$ cat src/rtl/dsp_32sub_serial_if.sv
// Word-serial subtractor stream bundle: operand words in, difference words out.
interface dsp_32sub_serial_if;
    logic        in_valid;
    logic        in_ready;
    logic [31:0] AB;
    logic [31:0] CD;
    logic        borrowin;
    logic        out_valid;
    logic        out_ready;
    logic [31:0] O;
    logic        out_last;
    logic        borrowout;
    logic        out_zero;

    modport master (
        output in_valid, AB, CD, borrowin, out_ready,
        input  in_ready, out_valid, O, out_last, borrowout, out_zero
    );

    modport slave (
        input  in_valid, AB, CD, borrowin, out_ready,
        output in_ready, out_valid, O, out_last, borrowout, out_zero
    );
endinterface

$ cat src/rtl/dsp_32sub_serial.sv
// Word-serial multi-precision subtractor, LS word first, borrow chained
// between words in a register. One output register, no skid buffer.
//
// state | meaning
// FIRST | next accepted word is word 0 (uses borrowin)
// MID   | next accepted word is word 1..WORDS-1 (uses borrow register)
module dsp_32sub_serial #(
    parameter int WORDS = 4
) (
    input  logic               clk,
    input  logic               reset,
    dsp_32sub_serial_if.slave  bus
);
    localparam int IDX_W = (WORDS > 1) ? $clog2(WORDS) : 1;

    typedef enum logic {FIRST = 1'b0, MID = 1'b1} state_t;

    state_t            state_q, state_d;
    logic [IDX_W-1:0]  idx_q, idx_d;
    logic              borrow_q, borrow_d;
    logic              zacc_q, zacc_d;
    logic              out_valid_q, out_valid_d;
    logic              out_last_q, out_last_d;
    logic [31:0]       o_q, o_d;

    logic              accept;
    logic              emit;
    logic              bin;
    logic              is_last;
    logic [32:0]       diff;

    assign bus.in_ready  = !out_valid_q || bus.out_ready;
    assign bus.out_valid = out_valid_q;
    assign bus.O         = o_q;
    assign bus.out_last  = out_last_q;
    assign bus.borrowout = borrow_q;
    assign bus.out_zero  = zacc_q;

    // Datapath and next-state: handshake, borrow select, difference, counters.
    always_comb begin
        accept      = bus.in_valid && bus.in_ready;
        emit        = out_valid_q && bus.out_ready;
        bin         = (state_q == FIRST) ? bus.borrowin : borrow_q;
        is_last     = (idx_q == IDX_W'(WORDS - 1));
        // Bit 32 of the 33-bit result is set exactly when AB < CD + bin.
        diff        = {1'b0, bus.AB} - {1'b0, bus.CD} - {32'd0, bin};

        state_d     = state_q;
        idx_d       = idx_q;
        borrow_d    = borrow_q;
        zacc_d      = zacc_q;
        out_valid_d = out_valid_q;
        out_last_d  = out_last_q;
        o_d         = o_q;

        if (accept) begin
            o_d         = diff[31:0];
            borrow_d    = diff[32];
            out_last_d  = is_last;
            zacc_d      = ((state_q == FIRST) ? 1'b1 : zacc_q) && (diff[31:0] == 32'd0);
            idx_d       = is_last ? '0 : idx_q + IDX_W'(1);
            out_valid_d = 1'b1;
        end else if (emit) begin
            out_valid_d = 1'b0;
        end

        case (state_q)
            FIRST: if (accept && (WORDS > 1)) state_d = MID;
            MID:   if (accept && is_last)     state_d = FIRST;
            default:                          state_d = FIRST;
        endcase
    end

    // State and data registers; reset wins over accept and emit.
    always_ff @(posedge clk) begin
        if (reset) begin
            state_q     <= FIRST;
            idx_q       <= '0;
            borrow_q    <= 1'b0;
            zacc_q      <= 1'b0;
            out_valid_q <= 1'b0;
            out_last_q  <= 1'b0;
            o_q         <= 32'd0;
        end else begin
            state_q     <= state_d;
            idx_q       <= idx_d;
            borrow_q    <= borrow_d;
            zacc_q      <= zacc_d;
            out_valid_q <= out_valid_d;
            out_last_q  <= out_last_d;
            o_q         <= o_d;
        end
    end
endmodule

$ cat src/flat_wrapper.sv
// flat-port wrapper written by rule: the top's interface ports become plain ports
module dsp_32sub_serial_flat 
#(
    parameter int WORDS = 4
)
  (clk, reset, bus_in_valid, bus_AB, bus_CD, bus_borrowin, bus_out_ready, bus_in_ready, bus_out_valid, bus_O, bus_out_last, bus_borrowout, bus_out_zero);
  dsp_32sub_serial_if bus_i ();
  input  logic clk;
  input  logic reset;
  input wire logic [$bits(bus_i.in_valid)-1:0] bus_in_valid;
  input wire logic [$bits(bus_i.AB)-1:0] bus_AB;
  input wire logic [$bits(bus_i.CD)-1:0] bus_CD;
  input wire logic [$bits(bus_i.borrowin)-1:0] bus_borrowin;
  input wire logic [$bits(bus_i.out_ready)-1:0] bus_out_ready;
  output wire logic [$bits(bus_i.in_ready)-1:0] bus_in_ready;
  output wire logic [$bits(bus_i.out_valid)-1:0] bus_out_valid;
  output wire logic [$bits(bus_i.O)-1:0] bus_O;
  output wire logic [$bits(bus_i.out_last)-1:0] bus_out_last;
  output wire logic [$bits(bus_i.borrowout)-1:0] bus_borrowout;
  output wire logic [$bits(bus_i.out_zero)-1:0] bus_out_zero;
  assign bus_i.in_valid = bus_in_valid;
  assign bus_i.AB = bus_AB;
  assign bus_i.CD = bus_CD;
  assign bus_i.borrowin = bus_borrowin;
  assign bus_i.out_ready = bus_out_ready;
  assign bus_in_ready = bus_i.in_ready;
  assign bus_out_valid = bus_i.out_valid;
  assign bus_O = bus_i.O;
  assign bus_out_last = bus_i.out_last;
  assign bus_borrowout = bus_i.borrowout;
  assign bus_out_zero = bus_i.out_zero;
  dsp_32sub_serial #(.WORDS(WORDS)) u_core (.clk(clk), .reset(reset), .bus(bus_i));
endmodule
$ cat config.mk
export PLATFORM = asap7
export DESIGN_NAME = dsp_32sub_serial_flat
export DESIGN_NICKNAME = d
export VERILOG_FILES = /design/src/rtl/dsp_32sub_serial_if.sv /design/src/rtl/dsp_32sub_serial.sv /design/src/flat_wrapper.sv
export SDC_FILE = /design/constraint.sdc
export NUM_CORES = 1
export LEC_CHECK = 0
export BUFFER_PORTS_ARGS = -buffer_cell BUFx2_ASAP7_75t_R
export CAP_MARGIN = 10
export CORE_ASPECT_RATIO = 0.8
export CORE_UTILIZATION = 45
export CORNER = BC
export CTS_CLUSTER_DIAMETER = 25
export DETAILED_ROUTE_END_ITERATION = 16
export PLACE_DENSITY = 0.74
export SLEW_MARGIN = 0
export SYNTH_ARGS = -nofsm -noshare
export SYNTH_HDL_FRONTEND = slang
export SYNTH_SLANG_ARGS = --single-unit
$ cat constraint.sdc
# times in ps, capacitances in fF
create_clock -name clk -period 530 [get_ports clk]
set_clock_uncertainty 15 [all_clocks]
set_input_delay 26.5 -clock clk [delete_from_list [all_inputs] [get_ports clk]]
set_output_delay 26.5 -clock clk [all_outputs]
set_load 2 [all_outputs]
==> metrics list, run 1 <==
- Global-route wire length before repair: 2620 um
- Highest net fanout along the worst path: 5
* Aggregate global-route resource usage: 8.33%
- Setup violations remaining at the end of the flow were counted as 0.
- Hold Vio Cnt, Final: 0
* Core box area: 170 um2
* Via count of the first global-routing pass: 5652
* Number of DRC markers in iteration 0: 140
- IR analysis of the VDD net gives a maximum drop of 2.26 mV.
- Summing all placed instances gives a cell area of 85.6 um2.
- Sum of net half-perimeters after detailed placement: 1360 um
- Worst endpoint data arrival time: 421 ps
- Pleak: 56.1 nW
* Count of state elements after synthesis: 39
* Total count of max-transition violations in the final report: 0
- Total of warnings raised by yosys: 1
- At the end of the flow, the number of nets in the layout was 846.
- The congestion estimate from routability-driven global placement came to 0.576.
- Unrepaired setup endpoints after global routing: no
* Via/cell ratio: 7.48
* Worst Reg2Reg Path Length in Cells: 14
- Library cell with the largest summed area after synthesis: DFFHQNx1
- Finished Core Util: 51.0%
- For this run, the top clock speed supported by timing is 2470 MHz.
* Count of H-tree levels built during CTS: 2
- The synthesized netlist occupies a cell area of 77.5 um2.
* Remaining global-route overflow: 0
- For this design, the sink count on the clock tree is 39.
- Post-Synthesis Net Count: 757
* Critical Setup Path Class: reg2reg
- The die is 16.7 um wide.
- Initial standard-cell utilization of the core: 45.6%
- Total number of placement rows: 43
- After detailed routing, the number of remaining DRC violations is 0.
- Critical Path Source Type: register
* Portion of the post-synthesis area used by sequential elements: 14.7%
- After layout, the minimum clock period comes to 405 ps.
- Share of the cycle needed by the critical path after routing: 76.5%
- Largest net degree at the start of global routing: 37
- Number of violations of the max-capacitance limit: 0
* Ranking of synthesized cells by area: DFFHQNx1 15%, XNOR2x2 12%, AO21x1 9.9%
- Worst Hold Depth: 4
* Synth top area share: 14.7%
* Number of placed I/O pins: 106
- Clock tree synthesis selected as its root buffer the cell BUFx4.
* Clock input transition at the sequential cells of the worst setup and hold paths: 18 ps
* Fin Setup TNS: 0 ps
- Clock latency on the worst-skew pair, taken at its later pin, is 42 ps.
* Synthesized netlist cell count: 686
- TritonCTS buffer count: 5
- After routing the design area is 86.7 um2.
- Measured along the y axis, the die boundary spans 13.7 um.
- TritonCTS built the clock tree.
- The number of different library cells used by synthesis comes to 40.
- Fraction of final layout cells with drive strength greater than 1: 45.5%
* Path type of the worst min-delay path: in2reg
- STA classifies the critical path endpoint as a register.
- Maximum number of buffers from clock root to sink: 2
* Die outline area: 229 um2
* Post-synthesis average cell area: 0.113 um2
- Dividing the detail-routed wire length by the instance count gives 1.90 um.
* DRT Wirelength: 1640 um
* Transition at the pin with the smallest max-transition slack: 174 ps
* WHS: 2.86 ps
- Required time of the worst setup path: 545 ps
- The flow ran to the end, and the final reports show no timing, DRC or antenna violations.
- Count of buffers inserted at the top-level ports: 105
- P per Cell Area: 6120 nW/um2
* Buffers inserted during post-CTS setup optimization: 0
* Routed via count: 6451
- N_diodes: 0
- For this run, the detailed router's first-pass iteration total came to 4.
- Headroom to the max-slew limit came out at 45.6%.
* Area added between synthesis and finish: 11.9%
- The count of nets left with antenna violations once routing finished came out at 0.
[cells in the mapped netlist (all sizes together)]
| cell | instances |
|---|---|
| AND2 | 39 |
| AND3 | 15 |
| AND4 | 2 |
| AND5 | 16 |
| AO21 | 88 |
| AO211 | 5 |
| AO22 | 6 |
| AO221 | 7 |
| AO32 | 6 |
| AO33 | 1 |
| AOI21 | 14 |
| AOI211 | 1 |
| AOI22 | 7 |
| AOI221 | 2 |
| BUF | 25 |
| DFFHQN | 39 |
| FA | 2 |
| INV | 98 |
| MAJ | 6 |
| NAND2 | 36 |
| NAND3 | 1 |
| NOR2 | 7 |
| NOR3 | 4 |
| OA21 | 34 |
| OA211 | 48 |
| OA221 | 1 |
| OA222 | 1 |
| OA31 | 1 |
| OAI21 | 18 |
| OAI22 | 1 |
| OR2 | 16 |
| OR3 | 31 |
| OR4 | 11 |
| OR5 | 8 |
| XNOR2 | 64 |
| XOR2 | 25 |
[what timing repair did]
action                                 CTS  global route
gates resized for setup                  0             0
hold buffers                             2             0
endpoints found under the hold margin    3             0
[critical path, cell delays in order, from the launching register on]
cell,delay (ps)
DFFHQNx1,52
NOR2x1,14
AO21x1,20
FAx1,25
FAx1,28
MAJx2,27
AND3x1,19
OA31x2,24
OAI21x1,13
XNOR2x2,28
OR4x1,26
OR4x1,26
OR4x1,27
OR5x1,34
AOI221x1,13
[final cells by class]
type | instances | area [um2]
fillers | 945 | 83.2
clock buffers | 7 | 0.860
clock inverters | 1 | 0.0729
well taps | 86 | 2.51
multi-input cells | 524 | 59.8
flip-flops and latches | 39 | 11.4
inverters | 98 | 4.29
repair buffers | 107 | 7.80
[kinds of logic after synthesis]
| kind of cell | share of synthesized area [%] |
|---|---|
| and+or+nand+nor | 22.7 |
| adders and majority gates | 1.54 |
| xor gates and xnor gates | 18.5 |
| AOI/OAI and AO/OA | 34.5 |
| buffers and inverters | 8.13 |
| DFF | 14.7 |
[final timing paths]
path	startpoint	endpoint	slack (ps)
setup / recovery	u_core.state_q	u_core.bus.out_zero	125
hold / removal	reset	u_core.bus.out_valid	3
setup reg to reg	u_core.state_q	u_core.bus.out_zero	125
hold reg to reg	u_core.bus.out_zero	u_core.bus.out_zero	25
[registers in the layout, indices dropped and copies added (netlist names)]
signal,cells
u_core.idx_q,2
u_core.bus.out_zero,1
u_core.bus.out_valid,1
u_core.state_q,1
u_core.bus.out_last,1
u_core.bus.borrowout,1
u_core.bus.O,32
[cells in the final DEF (no fill, tap or decap), drive strengths merged, types with 15 or more instances in the layout]
| master | n |
|---|---|
| BUF | 114 |
| INV | 99 |
| AO21 | 88 |
| XNOR2 | 64 |
| OA211 | 48 |
| AND2 | 39 |
| DFFHQN | 39 |
| NAND2 | 36 |
| OA21 | 34 |
| OR3 | 31 |
| XOR2 | 25 |
| OAI21 | 18 |
| OR2 | 16 |
| AND5 | 16 |
| AND3 | 15 |
[layer usage]
metal  vias up  routed length [um]  GRT usage [%]
M3         372                 701           14.7
M6           0                   0              0
M2        3410                 702           22.0
M5           0                  50           1.77
M7           -                   0              0
M1        2607                   -              -
M4          62                 181           2.25
[power by group]
group          internal [mW]  leakage, nW  total [mW]  switching (mW)
registers              0.127         6.26       0.132         0.00431
logic                  0.168         49.1       0.320           0.152
clock network         0.0408        0.745      0.0787          0.0379
total                  0.336         56.1       0.530           0.194
[metrics by stage]
stage	worst slack, ps	total power, mW	cells
floorplan	144	0.402	686
global placement	135	0.454	852
detailed placement	129	0.455	852
CTS	125	0.531	862
global route	112	0.548	862
finish	125	0.530	862
Power figures use the tool's default switching activity.
==> run 2, diff against run 1 <==
--- a/config.mk
+++ b/config.mk
@@ -5,6 +5,7 @@
 export SDC_FILE = /design/constraint.sdc
 export NUM_CORES = 1
 export LEC_CHECK = 0
+export ABC_AREA = 1
 export BUFFER_PORTS_ARGS = -buffer_cell BUFx2_ASAP7_75t_R
 export CAP_MARGIN = 10
 export CORE_ASPECT_RATIO = 0.8
@@ -12,7 +13,7 @@
 export CORNER = BC
 export CTS_CLUSTER_DIAMETER = 25
 export DETAILED_ROUTE_END_ITERATION = 16
-export PLACE_DENSITY = 0.74
+export PLACE_DENSITY = 0.76
 export SLEW_MARGIN = 0
 export SYNTH_ARGS = -nofsm -noshare
 export SYNTH_HDL_FRONTEND = slang
==> constraint.sdc (replaced) <==
# times in ps, capacitances in fF
create_clock -name clk -period 355 [get_ports clk]
set_clock_uncertainty 15 [all_clocks]
set_input_delay 17.75 -clock clk [delete_from_list [all_inputs] [get_ports clk]]
set_output_delay 17.75 -clock clk [all_outputs]
set_load 2 [all_outputs]
==> metrics list, run 2 <==
- Result of the run: completed
- Number of iterations in the first detailed-routing pass: 3
- The share of total power dissipated in the clock network is 16.1%.
* F_max: 2980 MHz
- Global-route wire length before repair: 2540 um
- Overall power after layout: 928 uW
- After detailed routing, the average wire length per cell comes to 1.58 um.
- N_diodes: 0
- Required time of the worst setup path: 370 ps
- Ranking of synthesized cells by area: DFFHQNx1 14%, XOR2x2 13%, NAND2x1 11%
* Count of antenna-violating nets left after detailed routing: 0
- Top cells by count, synth: 158 x INVx1, 101 x NAND2x1, 86 x NOR2x1, 66 x OAI21x1, 66 x XOR2x2
- Sum of net half-perimeters after detailed placement: 1390 um
* Placement-stage cell area: 91.4 um2
- The top cell types in the final layout, fill and taps aside, are 157 x INVx1, 115 x BUFx2, 101 x NAND2x1, 86 x NOR2x1.
- Total number of placement rows: 44
* Initial standard-cell utilization of the core: 45.8%
- Switch Pwr: 405 uW
* Fin Setup TNS: 0 ps
- Transition at the pin with the smallest max-transition slack: 152 ps
- For this block, wires on M2 add up to 725 um.
- Clock input transition at the sequential cells of the worst setup and hold paths: 17 ps
* Internal power consumption: 523 uW
- Type of element capturing the critical path: register
- Net switching is 43.6% of the power.
* Area added between synthesis and finish: 14.4%
- Library cell with the largest summed area after synthesis: DFFHQNx1
* Count of nets after finishing: 950
- In the post-route analysis, the smallest setup slack over all paths is 19.5 ps.
- Async S/R FF share, synth: 0%
- Total count of max-transition violations in the final report: 0
- The clock drives 39 sinks.
* Total of warnings raised by yosys: 1
- Combinational logic is responsible for 62.4% of the overall power.
- Clock tree from TritonCTS: built
* Commonest register cell after synthesis: DFFHQNx1
* Critical Setup Path Class: reg2reg
- The tool flagged a number of max-cap violations equal to 0.
* Count of state elements after synthesis: 39
- Core box area: 178 um2
- Area of all placed cells without fillers: 93.4 um2
- After detailed routing, the M3 layer carries 616 um of wire.
* Unrepaired setup endpoints after global routing: no
- The smallest clock period supported by the final layout is computed as 336 ps.
- Sequential cells account for 21.5% of the total power.
- Fraction of final layout cells with drive strength greater than 1: 34.4%
* Aggregate global-route resource usage: 7.96%
- The H-tree was split into 2 levels.
- Portion of the post-synthesis area used by sequential elements: 13.9%
* Routed length on M4: 150 um
- Dividing total power by cell area gives a power density of 9940 nW/um2.
- Largest net degree at the start of global routing: 40
- STA classifies the critical path startpoint as a register.
- Post-synthesis average cell area: 0.107 um2
- Die Ht: 14.0 um
* Pre-CTS worst setup slack: 11.6 ps
- Final weighted congestion of routability-driven global placement: 0.575
* Via/cell ratio: 6.13
- Hold Vio Cnt, Final: 0
- Post-Synthesis Net Count: 835
- Commonest non-fill, non-tap cell in the layout: INVx1
* Maximum number of buffers from clock root to sink: 2
- Mapped cell area: 81.7 um2
* Share of the cycle needed by the critical path after routing: 94.5%
* Synthesized netlist cell count: 764
- The analysis attributes to cell leakage a power of 58.0 nW.
- Clock root buffer: BUFx4
* Path type of the worst min-delay path: in2reg
- Synth top area share: 13.9%
* TritonCTS buffer count: 5
* Die outline area: 240 um2
* Number of DRC markers in iteration 0: 78
- At the later pin of the worst-skew pair, clock insertion delay measures 41 ps.
- Of all nets on the critical path, the largest fanout is 4.
- Worst VDD drop: 6.29 mV
* Total DRC errors in the routed layout: 0
* Count of buffers inserted at the top-level ports: 105
- DRT Wirelength: 1530 um
- The netlist uses 29 different library cells.
- Horizontal die dimension: 17.1 um
* Routed via count: 5933
* Remaining global-route overflow: 0
* Worst endpoint data arrival time: 350 ps
- Setup violations remaining at the end of the flow were counted as 0.
- Pin placement for this block handled 106 I/O pins.
- Max FFs per register: 32
* Via count of the first global-routing pass: 5613
- Relative max-transition margin: 52.6%
- Leading cell type by number of instances after synthesis: INVx1
## run 2: changes by cell type in the layout (fill, tap and decap cells not counted), sizes merged, moves of 16 or more
cell	before	now
NOR2	7	93
NAND2	36	110
INV	99	164
AO21	88	26
AOI21	14	65
OAI21	18	66
XOR2	25	71
OA211	48	4
XNOR2	64	20
OR3	31	1
AND5	16	0
## run 2: power by group through the flow
stage / Combinational (mW) / Sequential (mW) / Clock [mW]
CTS: 0.581 / 0.200 / 0.150
global placement: 0.574 / 0.205 / 0
finish: 0.579 / 0.199 / 0.150
floorplan: 0.490 / 0.204 / 0
global route: 0.607 / 0.200 / 0.156
detailed placement: 0.578 / 0.205 / 0
## run 2: path summary, 6_finish.rpt
check                        from                  end  slack, ps  cells past startpoint
hold / removal          bus_AB[0]      u_core.bus.O[0]        0.4                      4
setup reg to reg   u_core.state_q  u_core.bus.out_zero         19                     18
setup / recovery   u_core.state_q  u_core.bus.out_zero         19                     18
hold reg to reg   u_core.bus.O[7]      u_core.bus.O[7]         31                      2
## run 2: critical path, cell delays in order (launching register included)
cell      delay (ps)
DFFHQNx1          47
NOR2x1            12
AO21x1            20
FAx1              25
BUFx3             21
NOR2x1             8
OA21x2            24
INVx1             15
AOI21x1           15
OAI21x1           14
INVx1             10
OAI21x1           13
XOR2x2            30
NAND2x1            8
NOR2x1             8
NAND2x1            7
NOR2x1            10
NAND3x1            8
AOI21x1            9
## run 2: cell families after synthesis
logic type | after synthesis | synth area share (%)
xor gates and xnor gates | 91 | 18.0
adders and majority gates | 3 | 0.661
buffers and inverters | 174 | 9.80
DFF | 39 | 13.9
AOI/OAI and AO/OA | 202 | 27.5
and+or+nand+nor | 255 | 30.1
## run 2: final cells by class
type / count / area (um2)
fill: 1008 / 84.9
multi-input combinational: 551 / 62.3
sequential: 39 / 11.4
timing repair buffer: 118 / 8.66
inverter: 164 / 7.29
tap: 88 / 2.57
clock buffer: 8 / 1.25
## run 2: per-layer routing
layer | GRT usage (%) | up-vias | part of all wire, %
M7 | 0 | - | 0
M3 | 13.4 | 274 | 40
M6 | 0 | 0 | 0
M1 | - | 2573 | -
M5 | 1.43 | 0 | 2.6
M2 | 22.1 | 3042 | 47
M4 | 1.94 | 44 | 9.8
## run 2: what timing repair did
| action | in CTS | in global routing |
|---|---|---|
| setup endpoints to repair | 0 | 1 |
| hold endpoints to repair | 19 | 0 |
| setup buffers | 0 | 1 |
| hold buffers | 9 | 0 |
| gates resized for setup | 0 | 2 |
## run 2: metrics by stage
stage | hold WS (ps) | instances | util, %
finish | 0.373 | 968 | 52.4
global route | 0.878 | 968 | 52.4
CTS | 0.189 | 967 | 52.3
detailed placement | 23.7 | 950 | 51.3
global placement | 23.9 | 950 | 51.3
floorplan | 7.89 | 764 | -
==> run 3, diff against run 2 <==
--- a/config.mk
+++ b/config.mk
@@ -9,11 +9,13 @@
 export BUFFER_PORTS_ARGS = -buffer_cell BUFx2_ASAP7_75t_R
 export CAP_MARGIN = 10
 export CORE_ASPECT_RATIO = 0.8
+export CORE_MARGIN = 1.5
 export CORE_UTILIZATION = 45
 export CORNER = BC
 export CTS_CLUSTER_DIAMETER = 25
 export DETAILED_ROUTE_END_ITERATION = 16
 export PLACE_DENSITY = 0.76
+export SKIP_LAST_GASP = 1
 export SLEW_MARGIN = 0
 export SYNTH_ARGS = -nofsm -noshare
 export SYNTH_HDL_FRONTEND = slang
==> constraint.sdc (replaced) <==
# times in ps, capacitances in fF
create_clock -name clk -period 271 [get_ports clk]
set_clock_uncertainty 15 [all_clocks]
set_input_delay 13.55 -clock clk [delete_from_list [all_inputs] [get_ports clk]]
set_output_delay 13.55 -clock clk [all_outputs]
set_load 2 [all_outputs]
==> metrics list, run 3 (synthesis gave the netlist of run 2 again) <==
- The first detailed-routing pass ran for 3 iterations.
- Leaving out fill and tap cells, the most frequent cells in the layout are 155 x INVx1, 117 x BUFx2, 100 x NAND2x1, 96 x BUFx3, 86 x NOR2x1.
* Cell with the biggest individual delay on the critical path: DFFHQNx1
- The register with the most flip-flops in the layout has 32 of them.
* Via count of the first global-routing pass: 5989
- Count of H-tree levels built during CTS: 2
- Across the run, the number of max-cap violations was 0.
- Combinational power share: 69.1%
- Subtracting the final worst setup slack from the clock period gives 329 ps.
* Origin of the critical flop-to-flop path: u_core.state_q
* Horizontal die dimension: 18.1 um
- Once layout is complete, the utilization of the core stands at 57.2%.
* Count of clock tree sinks: 39
- Global routing finished with a remaining overflow of 0.
- Setup repair after global routing could not meet its margin everywhere.
* Clock tree from TritonCTS: built
- Final weighted congestion of routability-driven global placement: 0.554
- The number of placed instances, taps included, is 1042.
- In this run the deepest clock path goes through 2 buffers.
- Reg2Reg Setup Slack: -58 ps
- Critical R2R Capture: u_core.bus.out_zero
- Critical path cell sequence: NOR2x1, AO21x1, FAx1, BUFx3, AOI21x1, OA21x2, INVx3, AOI21x1, OAI21x1, INVx1, OAI21x1, BUFx3, AOI21x1, XNOR2x2, OAI21x1, NOR2x1, NAND3x1, AOI21x1
- M2 Routed Length: 769 um
* Worst skew pair latency: 42 ps
- Fin Setup TNS: -652 ps
- The tree is rooted in a BUFx4.
* F_max: 3040 MHz
- TritonCTS buffer count: 5
- Count of buffers inserted at the top-level ports: 105
- Global-route wire length before repair: 2740 um
- Internal power consumption: 736 uW
- Sum of net half-perimeters after detailed placement: 1490 um
- Fraction of power consumed by sequential logic: 20.2%
* Type of element capturing the critical path: register
* N_diodes: 0
- Detailed routing placed a total of 677 um of wire on M3.
- Clock input transition at the sequential cells of the worst setup and hold paths: 18 ps
- For the pin with the worst max-slew slack, the measured transition is 109 ps.
- The number of hold violations in the final report is 0.
* Maximum single-stage delay on the critical path: 45 ps
- Critical Setup Path Class: reg2reg
- In this run the core area contains 44 standard-cell rows.
* Worst min-delay path startpoint: bus_CD[31]
* Total DRC errors in the routed layout: 0
- The initial utilization of the core area, before any placement, comes to 45.8%.
- Aggregate global-route resource usage: 7.42%
- Number of placed I/O pins: 106
- At the placement stage, the worst setup path has a slack of -66.6 ps.
* Routed via count: 6378
- Relative max-transition margin: 66.1%
- The most critical setup path has its endpoint at u_core.bus.out_zero.
- The run finished, with violations left.
* Die Ht: 15.0 um
- In the routed layout, each cell is associated on average with a via count of 5.99.
- Of the total power, the share spent switching nets is 43.1%.
* Share of the cycle needed by the critical path after routing: 121%
- Along the worst path, the maximum fanout reaches 4.
- Summed over all cells, the static leakage comes to 65.3 nW.
- Cells with a size suffix above 1 make up 41.5% of the layout.
* Commonest non-fill, non-tap cell in the layout: INVx1
* Critical Path Source Type: register
* Die outline area: 272 um2
- Number of DRC markers in iteration 0: 76
- Number of non-filler instances in the completed layout: 1065
* Final setup fails: 26
* Area added between synthesis and finish: 24.9%
* DRT Wirelength: 1640 um
- Total count of max-transition violations in the final report: 0
- Worst endpoint data arrival time: 344 ps
* Clock power share: 10.7%
* Required time of the worst setup path: 286 ps
* Worst VDD drop: 4.51 mV
* Routed length on M4: 138 um
* Path type of the worst min-delay path: in2reg
- The final reports fail on negative setup slack.
- Worst Reg2Reg Path Length in Cells: 18
- Once detail routing completed, the nets flagged for antenna violations numbered 0.
- Largest net degree at the start of global routing: 40
- After detailed routing, the average wire length per cell comes to 1.54 um.
- The final layout contains 1047 nets.
- P per Cell Area: 12700 nW/um2
- The most critical setup path has its startpoint at u_core.state_q.
- Most used cell, CP: AOI21x1
- The core region is 178 um2.
- Final setup slack of the worst path: -58.2 ps
- In this run the power spent charging and discharging nets is 558 uW.
run 3: cell count changes in the layout (fill, tap and decap cells not counted), sizes merged:
cell,change
BUF,+97
run 3: critical path: cells and delay by family, from the launching register on:
| kind | cells | cell delay [ps] |
|---|---|---|
| compound gates | 9 | 115 |
| buf+inv | 4 | 57 |
| flops | 1 | 45 |
| simple gates | 3 | 31 |
| fa+ha+maj | 1 | 26 |
| xor+xnor | 1 | 24 |
run 3: cell type report:
cell class,count,area (um2)
fill,1024,76.3
multi-input combinational,551,62.6
timing repair buffer,215,17.3
sequential,39,11.4
inverter,164,7.33
tap,88,2.57
clock buffer,8,0.816
run 3: timing repair:
item                                    in CTS  in global routing
pin swaps                                   25                 14
hold buffers                                11                  0
setup buffers                                7                  3
gates resized for setup                      2                  1
hold endpoints to repair                    24                  0
endpoints found under the setup margin      25                 26
gates cloned                                 0                  0
run 3: metrics by stage:
step | hold WS (ps) | total power, mW | area [um2]
after floorplan | 3.69 | 0.912 | 81.9
after global placement | 19.2 | 1.15 | 99.8
after detailed placement | 19.2 | 1.15 | 99.8
after CTS | 0.589 | 1.30 | 102
after global routing | 0.798 | 1.34 | 102
final | 0.391 | 1.29 | 102
run 3: worst min-delay path by stage:
stage | end | depth (start not counted) | slack [ps]
after global placement | u_core.bus.out_valid | 2 | 19
after detailed placement | u_core.bus.out_valid | 2 | 19
final | u_core.bus.borrowout | 5 | 0.4
after floorplan | u_core.bus.out_valid | 1 | 4
after global routing | u_core.state_q | 4 | 0.8
after CTS | u_core.bus.out_zero | 5 | 0.6
run 3: per-layer routing:
| metal | vias to the layer above | track usage (%) | part of all wire (%) |
|---|---|---|---|
| M1 | 2764 | - | - |
| M5 | 0 | 1.63 | 3.1 |
| M2 | 3291 | 19.8 | 47 |
| M7 | - | 0 | 0 |
| M6 | 0 | 0 | 0 |
| M4 | 48 | 1.57 | 8.4 |
| M3 | 275 | 13.0 | 41 |
run 3: power groups by stage:
stage	combinational [mW]	sequential (mW)	clock, mW
after CTS	0.899	0.261	0.138
final	0.895	0.261	0.138
after detailed placement	0.886	0.268	0
after global routing	0.938	0.262	0.144
after floorplan	0.645	0.267	0
after global placement	0.880	0.268	0
